### src/rtl/mdu_pkg.sv
// mdu_pkg: shared op encodings, FSM state type and iteration-counter sizing for mul_div_unit
package mdu_pkg;
    typedef enum logic [1:0] {MULTU = 2'b00, MULT = 2'b01, DIVU = 2'b10, DIV = 2'b11} op_t;
    typedef enum logic [1:0] {IDLE, CALC, FIX, DONE} state_t;
    function automatic int cnt_width(input int w);
        return $clog2(w + 1);
    endfunction
    function automatic logic is_div(input op_t o);
        return o inside {DIVU, DIV};
    endfunction
    function automatic logic is_signed(input op_t o);
        return o inside {MULT, DIV};
    endfunction
endpackage

### src/rtl/cond_neg.sv
// cond_neg: two's-complement negate when en is set, pass-through otherwise
module cond_neg #(
    parameter int W = 32
) (
    input  logic [W-1:0] x,
    input  logic         en,
    output logic [W-1:0] y
);
    assign y = en ? -x : x;
endmodule

### src/rtl/mul_div_unit.sv
// mul_div_unit: iterative signed/unsigned multiply and restoring divide sharing one adder and counter
module mul_div_unit
    import mdu_pkg::*;
#(
    parameter int WIDTH = 32
) (
    input  logic             clk,
    input  logic             rst,
    input  logic             start,
    input  logic [1:0]       op,
    input  logic [WIDTH-1:0] a,
    input  logic [WIDTH-1:0] b,
    output logic [WIDTH-1:0] hi,
    output logic [WIDTH-1:0] lo,
    output logic             busy,
    output logic             done,
    output logic             div_zero
);
    localparam int CW = cnt_width(WIDTH);
    state_t state, state_n;
    op_t op_in, op_r;
    logic [WIDTH-1:0] acc, q, bm, a_raw, a_mag, b_mag, q_fix, r_fix;
    logic [2*WIDTH-1:0] p_fix;
    logic [WIDTH:0] x, y, sum;
    logic [CW-1:0] cnt;
    logic sa, sb, neg_q, neg_r, dz, div_op;
    assign op_in  = op_t'(op);
    assign sa     = is_signed(op_in) & a[WIDTH-1];
    assign sb     = is_signed(op_in) & b[WIDTH-1];
    assign div_op = is_div(op_r);
    assign busy   = state != IDLE;
    cond_neg #(.W(WIDTH)) u_amag (.x(a), .en(sa), .y(a_mag));
    cond_neg #(.W(WIDTH)) u_bmag (.x(b), .en(sb), .y(b_mag));
    cond_neg #(.W(2*WIDTH)) u_pfix (.x({acc, q}), .en(neg_q), .y(p_fix));
    cond_neg #(.W(WIDTH)) u_qfix (.x(q), .en(neg_q), .y(q_fix));
    cond_neg #(.W(WIDTH)) u_rfix (.x(acc), .en(neg_r), .y(r_fix));
    // Divide shifts the next dividend bit into the partial remainder; its top sum bit is the borrow.
    assign x   = div_op ? {acc, q[WIDTH-1]} : {1'b0, acc};
    assign y   = (div_op || q[0]) ? {1'b0, bm} : '0;
    assign sum = div_op ? x - y : x + y;
    always_comb begin
        state_n = state;
        case (state)
            IDLE:    state_n = start ? CALC : IDLE;
            CALC:    state_n = (cnt == CW'(1)) ? FIX : CALC;
            FIX:     state_n = DONE;
            default: state_n = IDLE;
        endcase
    end
    always_ff @(posedge clk) begin
        if (rst)
            state <= IDLE;
        else
            state <= state_n;
    end
    always_ff @(posedge clk) begin
        if (rst) begin
            hi       <= '0;
            lo       <= '0;
            done     <= 1'b0;
            div_zero <= 1'b0;
        end else begin
            done <= state == DONE;
            case (state)
                IDLE: if (start) begin
                    op_r     <= op_in;
                    acc      <= '0;
                    bm       <= is_div(op_in) ? b_mag : a_mag;
                    q        <= is_div(op_in) ? a_mag : b_mag;
                    cnt      <= CW'(WIDTH);
                    neg_q    <= sa ^ sb;
                    neg_r    <= sa;
                    dz       <= is_div(op_in) && b == '0;
                    a_raw    <= a;
                    div_zero <= 1'b0;
                end
                CALC: begin
                    cnt <= cnt - 1'b1;
                    acc <= div_op ? (sum[WIDTH] ? x[WIDTH-1:0] : sum[WIDTH-1:0]) : sum[WIDTH:1];
                    q   <= div_op ? {q[WIDTH-2:0], ~sum[WIDTH]} : {sum[0], q[WIDTH-1:1]};
                end
                FIX: {acc, q} <= div_op ? {r_fix, q_fix} : p_fix;
                default: begin
                    hi       <= dz ? a_raw : acc;
                    lo       <= dz ? '1 : q;
                    div_zero <= dz;
                end
            endcase
        end
    end
endmodule

### config.mk
export PLATFORM = asap7
export DESIGN_NAME = mul_div_unit
export DESIGN_NICKNAME = d
export VERILOG_FILES = /design/src/rtl/mdu_pkg.sv /design/src/rtl/cond_neg.sv /design/src/rtl/mul_div_unit.sv
export SDC_FILE = /design/constraint.sdc
export NUM_CORES = 1
export LEC_CHECK = 0
export CAP_MARGIN = 40
export CORE_MARGIN = 1.5
export CORE_UTILIZATION = 60
export CORNER = TC
export CTS_CLUSTER_SIZE = 24
export DETAILED_ROUTE_END_ITERATION = 16
export DONT_BUFFER_PORTS = 1
export PLACE_DENSITY = 0.79
export SYNTH_ARGS = -nofsm -noshare
export SYNTH_HDL_FRONTEND = slang
export SYNTH_HIERARCHICAL = 1
export SYNTH_MINIMUM_KEEP_SIZE = 0
export SYNTH_SLANG_ARGS = --single-unit
### constraint.sdc
# times in ps, capacitances in fF
create_clock -name clk -period 890 [get_ports clk]
set_input_delay 133.5 -clock clk [delete_from_list [all_inputs] [get_ports clk]]
set_output_delay 133.5 -clock clk [all_outputs]
set_load 2 [all_outputs]
After elaboration in Yosys (flattened, before gate mapping)
Index checks and enable logic that the tools add are counted.
{ "word_totals": {"output_inout_bits": 67, "inputBits": 69, "regBits": 207} }
{ "classes": {"muxes": 27, "n_eq_ne": 13, "bitwise": 6, "n_addsub": 8, "reduce_logical": 17} }
{ "ops": {"columns": ["op", "n"], "rows": [
  ["2-to-1 mux 32 bit", 14],
  ["case mux 32 bit (3 select lines)", 2],
  ["2-to-1 mux 64 bit", 2],
  ["negator 32 bit", 4],
  ["2-to-1 mux 33 bit", 2],
  ["negator 64 bit", 1],
  ["adder 33 x 32 -> 33 bit", 1],
  ["subtractor 33 x 32 -> 33 bit", 1],
  ["logical NOT 32 bit", 1],
  ["== test 2 bit, second input constant", 6],
  ["case mux 6 bit (2 select lines)", 1],
  ["nonzero test 2 bit", 5],
  ["== test 6 x 1 -> 1 bit, second input constant", 1],
  ["2-to-1 mux 6 bit", 1],
  ["inequality test 3 bit, second input constant", 2],
  ["case mux 2 bit (3 select lines)", 1],
  ["AND reduction 3 bit", 2],
  ["subtractor 6 x 1 -> 6 bit, second input constant", 1],
  ["AND reduction 5 bit", 1],
  ["== test 2 x 1 -> 1 bit, second input constant", 2],
  ["inequality test 2 bit, second input constant", 2],
  ["AND reduction 4 bit", 1],
  ["NOT 1 bit", 3],
  ["nonzero test 3 bit", 1],
  ["11 further kinds", 13]
]} }

Longest topological paths before layout
Gate-level depths: netlist (run 1).
{ "logic_depth": {"depth_word": 9, "mapped_depth": 26, "mapped_depth_nobuf": 18} }

Hierarchy
Netlist (run 1), hierarchy kept.
{ "by_module_without_submodules": {"columns": ["mod", "area_each_um2", "instances", "cells_each"], "rows": [
  ["mul_div_unit", 248.954, 1, 2138],
  ["cond_neg at u_amag ...", 13.297, 4, 104],
  ["cond_neg at u_pfix", 28.271, 1, 241]
]} }

Worst setup path after synthesis (run 1)
No wires, ideal clock.
{ "synth_path": {"path_type": "register to register", "start": "register op_r[1]", "end": "register acc[30]", "setup_ps": 20.4, "arrival_time_ps": 832.4, "path_stages_with_launch": 27, "period_less_slack_ps": 852.8, "slack_ps": 37.2, "cell_sequence": "DFFHQNx1 > BUFx3 > BUFx2 > BUFx2 > BUFx2 > BUFx2 > BUFx2 > BUFx2 > BUFx2 > BUFx2 > AND4x1 > AO21x1 > FAx1 > INVx1 > FAx1 > INVx1 > OA221x2 > AOI22x1 > AO32x1 > AOI211x1 > OAI21x1 > AO211x2 > AO221x1 > AO221x1 > XNOR2x2 > OA211x2 > AOI22x1"} }
{ "synth_via": {"elab_chain_len": 9, "elab_cells_between_ends": 16, "cone_classes": "add/sub: 2; eq/ne: 4; mux: 7; reduce/logical: 3"} }
{ "synth_lines": {"columns": ["element", "line", "source"], "rows": [
  ["start, declared", "mul_div_unit.sv:21", "op_t op_in, op_r;"],
  ["start signal, assigned", "mul_div_unit.sv:66", "op_r <= op_in;"],
  ["== test 2 bit", "mdu_pkg.sv:9", "return o inside {DIVU, DIV};"],
  ["nonzero test 2 bit *", "mdu_pkg.sv:9", null],
  ["logical OR 1 bit", "mul_div_unit.sv:39", "assign y = (div_op || q[0]) ? {1'b0, bm} : '0;"],
  ["2-to-1 mux 32 bit", "mul_div_unit.sv:39", null],
  ["adder 33 x 32 -> 33 bit or subtractor 33 x 32 -> 33 bit (tied branches)", "mul_div_unit.sv:40", "assign sum = div_op ? x - y : x + y;"],
  ["2-to-1 mux 33 bit", "mul_div_unit.sv:40", null],
  ["2-to-1 mux 32 bit (2 in a row)", "mul_div_unit.sv:79", "acc <= div_op ? (sum[WIDTH] ? x[WIDTH-1:0] : sum[WIDTH-1:0]) : sum[WIDTH:1];"],
  ["case mux 32 bit (3 select lines)", "mul_div_unit.sv:64", "case (state)"],
  ["end signal, assigned", "mul_div_unit.sv:79", null],
  ["end signal, assigned", "mul_div_unit.sv:82", "FIX: {acc, q} <= div_op ? {r_fix, q_fix} : p_fix;"],
  ["end, declared", "mul_div_unit.sv:22", "logic [WIDTH-1:0] acc, q, bm, a_raw, a_mag, b_mag, q_fix, r_fix;"]
]} }
Every way passes the cells marked *; elsewhere a longest branch is shown, timed or not.
A chain may end at the register's enable or synchronous reset.

Worst setup path in the final report (run 1)
{ "layout_path": {"start": "register bm[0]", "end": "register acc[5]"} }
{ "layout_via": {"elab_chain_len": 6, "elab_cells_between_ends": 7, "cone_classes": "add/sub: 2; mux: 5"} }
{ "layout_lines": {"columns": ["element", "line", "source"], "rows": [
  ["start, declared", "mul_div_unit.sv:22", null],
  ["start signal, assigned", "mul_div_unit.sv:68", "bm <= is_div(op_in) ? b_mag : a_mag;"],
  ["2-to-1 mux 32 bit *", "mul_div_unit.sv:39", null],
  ["adder 33 x 32 -> 33 bit or subtractor 33 x 32 -> 33 bit (tied branches)", "mul_div_unit.sv:40", null],
  ["2-to-1 mux 33 bit *", "mul_div_unit.sv:40", null],
  ["2-to-1 mux 32 bit", "mul_div_unit.sv:79", null],
  ["2-to-1 mux 32 bit *", "mul_div_unit.sv:79", null],
  ["case mux 32 bit (3 select lines) *", "mul_div_unit.sv:64", null]
]} }
Marked as above.

==> metrics.md, run 1 <==
| Metric | Value |
|---|---|
| Status | finished, final reports clean |
| Post-layout net count | 2682 |
| Vias in the first global route | 22800 |
| HPWL after DPL | 6.50 mm |
| CP Launch Type | flop |
| WHS | 41.2 ps |
| Placement Setup Slack | 132 ps |
| Core Rows | 86 |
| Crit path time final | 781 ps |
| Worst Path Max Fanout | 25 |
| CORE AREA | 544 µm² |
| Largest net degree at the start of global routing | 142 |
| Syn. warnings | 37 |
| Via count | 26700 |
| Min-Delay Path Class | input port to flop |
| Initial core utilization | 60.7% |
| Cell Pwr Density | 7030 mW/mm² |
| Vias per std cell | 9.58 |
| Final Non-Filler Cells | 2791 |
| Routed WL | 8.57 mm |
| Antenna viol nets, final | 0 |
| Gr ovfl total | 0 |
| Top FF cell, synth | DFFHQNx1 |
| Total I/O pin count | 136 |
| H-Tree Level Count | 1 |
| Clock network fraction of total power | 10.0% |
| Share of cells above drive strength 1 | 32.5% |
| Clock Latency Late Sink | 87 ps |
| Sequential Area | 60.1 µm² |
| Fill cell total of the finished layout | 2787 |
| Final Cycle Share | 87.8% |
| Die width | 26.5 µm |
| Dpl cells | 2766 |
| CTS Sinks | 206 |
| Finished Core Util | 60.0% |
| Final Skew | 10.0 ps |
| Clock-pin slew on the worst setup and hold paths | 18 ps |
| CTS tree | built |
| Number of CTS-inserted buffers | 14 |
| Number of diodes | 0 |
| Clk buf depth | 3 |
| Number of synthesized register bits | 206 |
| Register area share after synthesis | 18.2% |
| Synth area leader | DFFHQNx1 |
| Critical Path AT | 851 ps |
| Yosys cell types | 45 |
| Fin. max-slew vios | 0 |
| Die height | 26.5 µm |
| Max Cap Viol | 0 |
| Setup TNS | 0 ps |
| Flop pwr share | 20.5% |
| Net Sw Power | 1010 µW |
| # DRC | 0 |
| Power share of the combinational group | 69.5% |
| CTS root buf | BUFx8 |
| Least-Margin Pin Slew | 281 ps |
| Cells after Synth | 2795 |
| Commonest cells after routing, fill and taps aside | 254 x AO21x1, 253 x NAND2x1, 224 x INVx1 |
| Async SR Flop Fraction | 0% |
| Most common cell after layout, fill and taps aside | AO21x1 |
| Yosys top cell area share | 18.2% |
| Hold_buf cts | 0 |
| Fin. Hold Viols | 0 |
| CP Capture Type | flop |
| Port bufs | 0 |
| RSZ-0062 raised after global routing | no |
| Setup Crit Path Kind | flop to flop |
| DRT iter0 DRCs | 927 |
| P&R area growth vs syn | -1.16% |
| Final setup fails | 0 |
| Multi-input gate area | 243 µm² |
| Die ar. | 700 µm² |
| Post-CTS sizing | 0 |
| Total GRT Usage | 14.0% |
| Slew margin rel. | 12.1% |
| Int Pwr | 1280 µW |
| Leakage | 0.253 µW |
| Fmax achieved | 1280 MHz |
| Net Count, Synth | 2866 |
| Synthesized area | 330 µm² |
| Area contributors post-synth | DFFHQNx1 18%, AO21x1 6.8%, NAND2x1 6.7%, XOR2x2 5.8%, OA21x2 5.7% |
| WP data required | 960 ps |
| PnR worst setup slack | 109 ps |
| Global-route wire length before repair | 12.7 mm |
| Post-CTS setup buffers | 0 |
| Maximum VDD drop | 3570 µV |
| Switching Fraction | 44.1% |
| Drt pass-1 iters | 6 |
| Synthesized area per cell | 0.118 µm² |
| Final RePlAce weighted congestion | 0.641 |
| Wirelength per Cell | 3.07 µm |
## power groups by stage
stage / Sequential [µW] / Clock (µW) / Combinational, µW
floorplan: 432 / 0 / 1470
CTS: 469 / 229 / 1570
detailed placement: 478 / 0 / 1570
global route: 474 / 238 / 1640
finish: 470 / 229 / 1600
global placement: 477 / 0 / 1550
## logic make-up (layout without fill, tap and decap cells)
logic type               count (synthesis)  count (layout)  synth area share (%)
AO/OA/AOI/OAI                          924             924                  33.3
XOR/XNOR                               263             263                  12.9
adder cells (fa/ha/maj)                 17              17                 0.719
buffers and inverters                  449             273                  8.31
flip-flops                             206             206                  18.2
AND/OR/NAND/NOR                        936             936                  26.6
## worst max-delay path, stage by stage (launching register included)
cell      delay (ps)
DFFHQNx1          81
AND4x1            76
AO32x1           110
AND4x1            61
OR4x2             24
AND4x2            52
AND5x2            40
AND3x2            38
AO221x1           33
AOI21x1           23
XNOR2x1          100
BUFx3             49
OR3x1             18
AND4x1            30
AOI221x1          14
## final timing paths
check / startpoint / to / slack (ps) / cells after the start
worst max-delay path: bm[0] / acc[5] / 109 / 14
worst min-delay path: rst / lo[0] / 41 / 1
worst max register to register: bm[0] / acc[5] / 109 / 14
worst min register to register: lo[14] / lo[14] / 52 / 1
## cells in the mapped netlist (2+ instances only)
cell type and instances:
NAND2x1 253, NAND3x1 8, FAx1 2, AOI21x1 72, OA22x2 4, AO21x1 255, BUFx6f 13, MAJx2 15
NOR2x1 66, OR5x1 44, OR4x1 131, AOI211x1 16, AND5x1 5, XOR2x1 32, DFFHQNx1 206, NOR3x1 13
AND3x1 57, AOI221x1 11, AOI22x1 7, OA221x2 2, OAI21x1 75, AND4x1 37, AO31x2 10, XOR2x2 119
INVx1 226, XNOR2x2 111, AO211x2 7, OR2x2 61, BUFx2 183, AO22x1 9, OA21x2 184, AO32x1 41
AND5x2 2, BUFx3 26, OAI22x1 17, OR3x1 120, OR4x2 5, AND2x2 132, AO221x1 70, OA31x2 51
OA211x2 93
## registers in the layout, summed over array words and instances, names as in the netlist, 2 cells and up
name / flops
acc: 32
a_raw: 32
lo: 32
q: 32
state: 2
bm: 32
cnt: 6
hi: 32
## routing by layer
| metal | GRT usage [%] | wire [µm] | vias up | part of all wire [%] |
|---|---|---|---|---|
| M3 | 28.8 | 4200 | 2492 | 49 |
| M1 | - | - | 9626 | - |
| M5 | 3.73 | 379 | 0 | 4.4 |
| M6 | 0 | 0 | 0 | 0 |
| M4 | 3.45 | 1270 | 289 | 15 |
| M7 | 0 | 0 | - | 0 |
| M2 | 31.6 | 2720 | 14300 | 32 |
## final cells by class
class                   count  share of cell area [%]
flip-flops and latches    206                    18.4
well taps                 172                    1.54
repair buffers             22                   0.839
multi-input cells        2140                    74.4
inverters                 227                    3.07
clock inverters             2                   0.143
clock buffers              22                    1.63
## stage by stage
step	total power (µW)	area (µm²)
floorplan	1900	330
global placement	2030	320
detailed placement	2050	320
CTS	2270	326
global route	2350	327
finish	2300	327
No activity file was read; power rests on OpenSTA's default activity.
==> run 2, diff against run 1 <==
--- a/config.mk
+++ b/config.mk
@@ -6,6 +6,7 @@
 export NUM_CORES = 1
 export LEC_CHECK = 0
 export CAP_MARGIN = 40
+export CORE_ASPECT_RATIO = 1.1
 export CORE_MARGIN = 1.5
 export CORE_UTILIZATION = 60
 export CORNER = TC
@@ -13,6 +14,7 @@
 export DETAILED_ROUTE_END_ITERATION = 16
 export DONT_BUFFER_PORTS = 1
 export PLACE_DENSITY = 0.79
+export SKIP_CTS_REPAIR_TIMING = 1
 export SYNTH_ARGS = -nofsm -noshare
 export SYNTH_HDL_FRONTEND = slang
 export SYNTH_HIERARCHICAL = 1
==> metrics.md, run 2 (synthesized netlist as in run 1, its figures left out) <==
| Metric | Value |
|---|---|
| Status | finished, final reports clean (unchanged) |
| WHS Endpoint | lo[0] (unchanged) |
| Fin. Hold Viols | 0 (unchanged) |
| Setup TNS | 0 ps (unchanged) |
| RSZ-0062 raised after global routing | no (unchanged) |
| Vias per std cell | 9.48 (was 9.58) |
| Worst Path Max Fanout | 29 (was 25) |
| CP Launch Type | flop (unchanged) |
| Initial core utilization | 60.8% (was 60.7%) |
| Gr ovfl total | 0 (unchanged) |
| Setup Crit Path Kind | flop to flop (unchanged) |
| Standard cell with the maximum stage delay on the critical path | XNOR2x1 (was AO32x1) |
| Hold path cells | 1 (unchanged) |
| Final RePlAce weighted congestion | 0.650 (was 0.641) |
| Die height | 27.6 µm (was 26.5 µm) |
| Most common cell after layout, fill and taps aside | AO21x1 (unchanged) |
| Commonest cells after routing, fill and taps aside | 254 x AO21x1, 253 x NAND2x1, 224 x INVx1 (unchanged) |
| Worst R2R Setup Slack | 106 ps (was 109 ps) |
| Switching Fraction | 44.1% (about the same) |
| P&R area growth vs syn | -1.26% (was -1.16%) |
| H-Tree Level Count | 1 (unchanged) |
| Reg-to-Reg Start | q[0] (was bm[0]) |
| Routed WL | 8.54 mm (was 8.57 mm) |
| Sequential Area | 60.1 µm² (unchanged) |
| GRT busiest layer | M2 (unchanged) |
| Fill cell total of the finished layout | 2806 (was 2787) |
| Drt pass-1 iters | 7 (was 6) |
| Critical Path AT | 854 ps (was 851 ps) |
| M2 GRT Util | 30.3% (was 31.6%) |
| CTS root buf | BUFx8 (unchanged) |
| WP data required | 960 ps (about the same) |
| Number of diodes | 0 (unchanged) |
| Max Cap Viol | 0 (unchanged) |
| PnR worst setup slack | 106 ps (was 109 ps) |
| CP top delay family | simple AND/OR/NAND/NOR gates (unchanged) |
| Multi-input gate area | 243 µm² (unchanged) |
| Flop pwr share | 20.5% (about the same) |
| Final setup fails | 0 (unchanged) |
| Clock Latency Late Sink | 86 ps (was 87 ps) |
| Global-route wire length before repair | 12.7 mm (about the same) |
| Least-Margin Pin Slew | 261 ps (was 281 ps) |
| Wirelength per Cell | 3.05 µm (was 3.07 µm) |
| Worst path bufs/invs | 0 (was 1) |
| Critical Path, Cell by Cell | AND2x2 > NOR2x1 > OR4x1 > NAND2x1 > AO221x1 > AND5x2 > AND3x2 > AO221x1 > AOI21x1 > XNOR2x1 > OR2x2 > AO31x2 > OA21x2 (was AND4x1 > AO32x1 > AND4x1 > OR4x2 > AND4x2 > AND5x2 > AND3x2 > AO221x1 > AOI21x1 > XNOR2x1 > BUFx3 > OR3x1 > AND4x1 > AOI221x1) |
| CTS Sinks | 206 (unchanged) |
| Vias in the first global route | 22800 (about the same) |
| CTS tree | built (unchanged) |
| Port bufs | 0 (unchanged) |
| Clock network fraction of total power | 10.0% (about the same) |
| Final Skew | 9.80 ps (was 10.0 ps) |
| CP Capture Type | flop (unchanged) |
| Min-Delay Path Class | input port to flop (unchanged) |
| Antenna viol nets, final | 0 (unchanged) |
| Total GRT Usage | 13.9% (was 14.0%) |
| GR Layer Usage M3 | 29.8% (was 28.8%) |
| DRT iter0 DRCs | 814 (was 927) |
| Via count | 26500 (was 26700) |
| Worst R2R Path Depth | 13 (was 14) |
| Int Pwr | 1280 µW (about the same) |
| Leakage | 0.253 µW (about the same) |
| Power share of the combinational group | 69.4% (was 69.5%) |
| GR M4 Demand/Resource | 3.26% (was 3.45%) |
| CORE AREA | 543 µm² (was 544 µm²) |
| Overall Power | 2300 µW (about the same) |
| Net Sw Power | 1010 µW (about the same) |
| Share of cells above drive strength 1 | 32.4% (was 32.5%) |
| # DRC | 0 (unchanged) |
| Worst path max stage delay | 108 ps (was 110 ps) |
| Clk buf depth | 3 (unchanged) |
| Crit path time final | 784 ps (was 781 ps) |
| Clock-pin slew on the worst setup and hold paths | 18 ps (about the same) |
| Maximum VDD drop | 3340 µV (was 3570 µV) |
| Die width | 25.4 µm (was 26.5 µm) |
| Die ar. | 701 µm² (was 700 µm²) |
| Largest net degree at the start of global routing | 142 (unchanged) |
| Cell Pwr Density | 7040 mW/mm² (was 7030 mW/mm²) |
| Number of CTS-inserted buffers | 14 (unchanged) |
| HPWL after DPL | 6.49 mm (was 6.50 mm) |
| Hold_sp | rst (unchanged) |
| Crit-path most repeated cell | AO221x1 (was AND4x1) |
| Core Rows | 90 (was 86) |
| Post-layout net count | 2680 (was 2682) |
| Final Cycle Share | 88.1% (was 87.8%) |
| R2R Path End | acc[20] (was acc[5]) |
| Total I/O pin count | 136 (unchanged) |
| Placement Setup Slack | 127 ps (was 132 ps) |
| Slew margin rel. | 18.5% (was 12.1%) |
| Fin. max-slew vios | 0 (unchanged) |
| Fmax achieved | 1280 MHz (about the same) |
## run 2: area by class of cell
type / instances / share of cell area [%]
Timing Repair Buffer: 20 / 0.733
Multi-Input combinational cell: 2140 / 74.5
Tap cell: 180 / 1.61
Sequential cell: 206 / 18.4
Clock buffer: 22 / 1.69
Inverter: 227 / 3.07
Clock inverter: 1 / 0.0223
## run 2: through the flow
step / util (%) / cell area (µm²) / hold slack, ps / instances
finish: 60.1 / 326 / 39.4 / 2796
global route: 60.1 / 326 / 36.2 / 2796
CTS: 60.0 / 326 / 37.8 / 2795
detailed placement: 58.9 / 320 / 51.7 / 2772
global placement: 58.9 / 320 / 51.4 / 2772
floorplan: - / 330 / 50.2 / 2795
## run 2: worst max-delay path by stage
stage,from,end,slack [ps],cells after the start
floorplan,op_r[1],acc[30],37,26
global placement,op_r[1],acc[29],140,13
detailed placement,op_r[1],acc[1],127,13
CTS,op_r[1],acc[1],132,13
global route,bm[0],acc[20],98,13
finish,q[0],acc[20],106,13
## run 2: worst reg2reg max path, stage delays in order, from the launching register on
cell and delay [ps]:
DFFHQNx1 107, AND2x2 89, NOR2x1 76, OR4x1 79
NAND2x1 22, AO221x1 43, AND5x2 46, AND3x2 37
AO221x1 33, AOI21x1 23, XNOR2x1 109, OR2x2 67
AO31x2 22, OA21x2 21
## run 2: power groups by stage
stage | Combinational [µW] | Sequential (µW) | Clock [µW]
3_5_place_dp | 1570 | 478 | 0
5_1_grt | 1640 | 474 | 239
4_1_cts | 1570 | 470 | 230
2_1_floorplan | 1470 | 432 | 0
6_report | 1590 | 471 | 230
3_3_place_gp | 1550 | 477 | 0
## run 2: per-layer routing
metal | share of wire (%) | vias to the layer above | wire length (µm)
M1 | - | 9614 | -
M2 | 32 | 14400 | 2750
M3 | 51 | 2256 | 4360
M4 | 12 | 258 | 1040
M5 | 4.6 | 2 | 393
M6 | 0 | 0 | 0
M7 | 0 | - | 0
==> run 3, diff against run 2 <==
==> constraint.sdc (replaced) <==
# times in ps, capacitances in fF
create_clock -name clk -period 990 [get_ports clk]
set_input_delay 148.5 -clock clk [delete_from_list [all_inputs] [get_ports clk]]
set_output_delay 148.5 -clock clk [all_outputs]
set_load 2 [all_outputs]
==> metrics.md, run 3 (synthesized netlist as in run 1, its figures left out) <==
| Metric | Value |
|---|---|
| DRT iter0 DRCs | 820 (was 814) |
| Crit path time final | 797 ps (was 784 ps) |
| Drt pass-1 iters | 5 (was 7) |
| Vias per std cell | 9.46 (was 9.48) |
| Initial core utilization | 60.8% (unchanged) |
| Port bufs | 0 (unchanged) |
| Multi-input gate area | 243 µm² (unchanged) |
| Via count | 26500 (about the same) |
| Final setup fails | 0 (unchanged) |
| Standard cell with the maximum stage delay on the critical path | AND2x2 (was XNOR2x1) |
| Vias in the first global route | 22800 (about the same) |
| Clk buf depth | 3 (unchanged) |
| Fin. Hold Viols | 0 (unchanged) |
| Worst path max stage delay | 101 ps (was 108 ps) |
| Fill cell total of the finished layout | 2783 (was 2806) |
| Violated checks | max-slew violations |
| Leakage | 0.253 µW (about the same) |
| Worst Path Max Fanout | 38 (was 29) |
| Status | finished, violations left (was finished, final reports clean) |
| CP Capture Type | flop (unchanged) |
| Max Cap Viol | 0 (unchanged) |
| Die height | 27.6 µm (unchanged) |
| Final RePlAce weighted congestion | 0.637 (was 0.650) |
| Critical Path, Cell by Cell | AND2x2 > NOR2x1 > OR4x1 > AO21x1 > AO221x1 > AND5x2 > AND3x2 > AO221x1 > AOI21x1 > XNOR2x1 > OR3x1 > OA211x2 > AO221x1 (was AND2x2 > NOR2x1 > OR4x1 > NAND2x1 > AO221x1 > AND5x2 > AND3x2 > AO221x1 > AOI21x1 > XNOR2x1 > OR2x2 > AO31x2 > OA21x2) |
| CTS root buf | BUFx8 (unchanged) |
| CP Launch Type | flop (unchanged) |
| Clock-pin slew on the worst setup and hold paths | 16 ps (was 18 ps) |
| Commonest cells after routing, fill and taps aside | 254 x AO21x1, 253 x NAND2x1, 224 x INVx1 (unchanged) |
| Number of CTS-inserted buffers | 14 (unchanged) |
| Share of cells above drive strength 1 | 32.4% (unchanged) |
| Global-route wire length before repair | 12.7 mm (about the same) |
| P&R area growth vs syn | -1.20% (was -1.26%) |
| Critical Path AT | 874 ps (was 854 ps) |
| Final Cycle Share | 80.5% (was 88.1%) |
| CORE AREA | 543 µm² (unchanged) |
| Maximum VDD drop | 2120 µV (was 3340 µV) |
| Total I/O pin count | 136 (unchanged) |
| Sequential Area | 60.1 µm² (unchanged) |
| CTS tree | built (unchanged) |
| Clock Latency Late Sink | 86 ps (about the same) |
| Most common cell after layout, fill and taps aside | AO21x1 (unchanged) |
| Fin. max-slew vios | 53 (was 0) |
| Setup TNS | 0 ps (unchanged) |
| Largest net degree at the start of global routing | 180 (was 142) |
| Finished Core Util | 60.1% (about the same) |
| HPWL after DPL | 6.50 mm (was 6.49 mm) |
| Slew margin rel. | -22.9% (was 18.5%) |
| Number of diodes | 0 (unchanged) |
| Cell Pwr Density | 6340 mW/mm² (was 7040 mW/mm²) |
| Die width | 25.4 µm (unchanged) |
| WP data required | 1067 ps (was 960 ps) |
| CTS Sinks | 206 (unchanged) |
| Gr ovfl total | 0 (unchanged) |
| Final Skew | 9.36 ps (was 9.80 ps) |
| H-Tree Level Count | 1 (unchanged) |
| Setup Crit Path Kind | flop to flop (unchanged) |
| Wirelength per Cell | 3.07 µm (was 3.05 µm) |
| Core Rows | 90 (unchanged) |
| Routed WL | 8.59 mm (was 8.54 mm) |
| Least-Margin Pin Slew | 393 ps (was 261 ps) |
| # DRC | 0 (unchanged) |
| Antenna viol nets, final | 0 (unchanged) |
| RSZ-0062 raised after global routing | no (unchanged) |
| Total GRT Usage | 14.0% (was 13.9%) |
| Fmax achieved | 1250 MHz (was 1280 MHz) |
| Post-layout net count | 2679 (was 2680) |
| Crit-path most repeated cell | AO221x1 (unchanged) |
| Min-Delay Path Class | flop to flop (was input port to flop) |
| Die ar. | 701 µm² (unchanged) |
run 3: cell count changes in the layout (fill, tap and decap cells not counted), sizes merged:
cell,before,now
CKINVDC,0,1
INV,228,232
BUF,42,37
run 3: metrics by stage:
| step | power (µW) | setup slack, ps | cell area, µm² | instances | hold slack (ps) |
|---|---|---|---|---|---|
| after CTS | 2050 | 193 | 326 | 2795 | 51.6 |
| after global placement | 1830 | 207 | 320 | 2770 | 51.3 |
| after floorplan | 1710 | 137 | 330 | 2795 | 50.2 |
| final | 2070 | 193 | 326 | 2796 | 51.1 |
| after detailed placement | 1850 | 192 | 320 | 2771 | 51.6 |
| after global routing | 2120 | 182 | 326 | 2796 | 51.7 |
run 3: path summary, 6_finish.rpt:
| path | from | endpoint | slack, ps | cells past startpoint |
|---|---|---|---|---|
| worst min-delay path | lo[17] | lo[17] | 51 | 1 |
| worst max register to register | op_r[1] | acc[1] | 193 | 13 |
| worst min register to register | lo[17] | lo[17] | 51 | 1 |
| worst max-delay path | op_r[1] | acc[1] | 193 | 13 |
run 3: worst max-delay path: cells and delay by family (launching register included):
kind            cells  cell delay, ps
simple gates        6             369
compound gates      6             217
flops               1              98
xor+xnor            1              86
run 3: report_power, final:
group	internal (µW)	switching (µW)	leakage (µW)
clock network	105	96.4	0.00809
logic	705	740	0.198
registers	333	89.9	0.0466
run 3: final cells by class:
class	count	share of cell area, %
clock inverter	6	0.232
sequential	206	18.4
clock buffer	18	1.47
timing repair buffer	19	0.795
tap	180	1.61
multi-input combinational	2140	74.4
inverter	227	3.07
run 3: per-layer routing:
layer	wire length (µm)	global-route usage [%]	up-vias	share of wire, %
M1	-	-	9617	-
M5	405	4.04	0	4.7
M4	1150	2.92	269	13
M7	0	0	-	0
M2	2640	30.4	14200	31
M6	0	0	0	0
M3	4400	30.4	2392	51
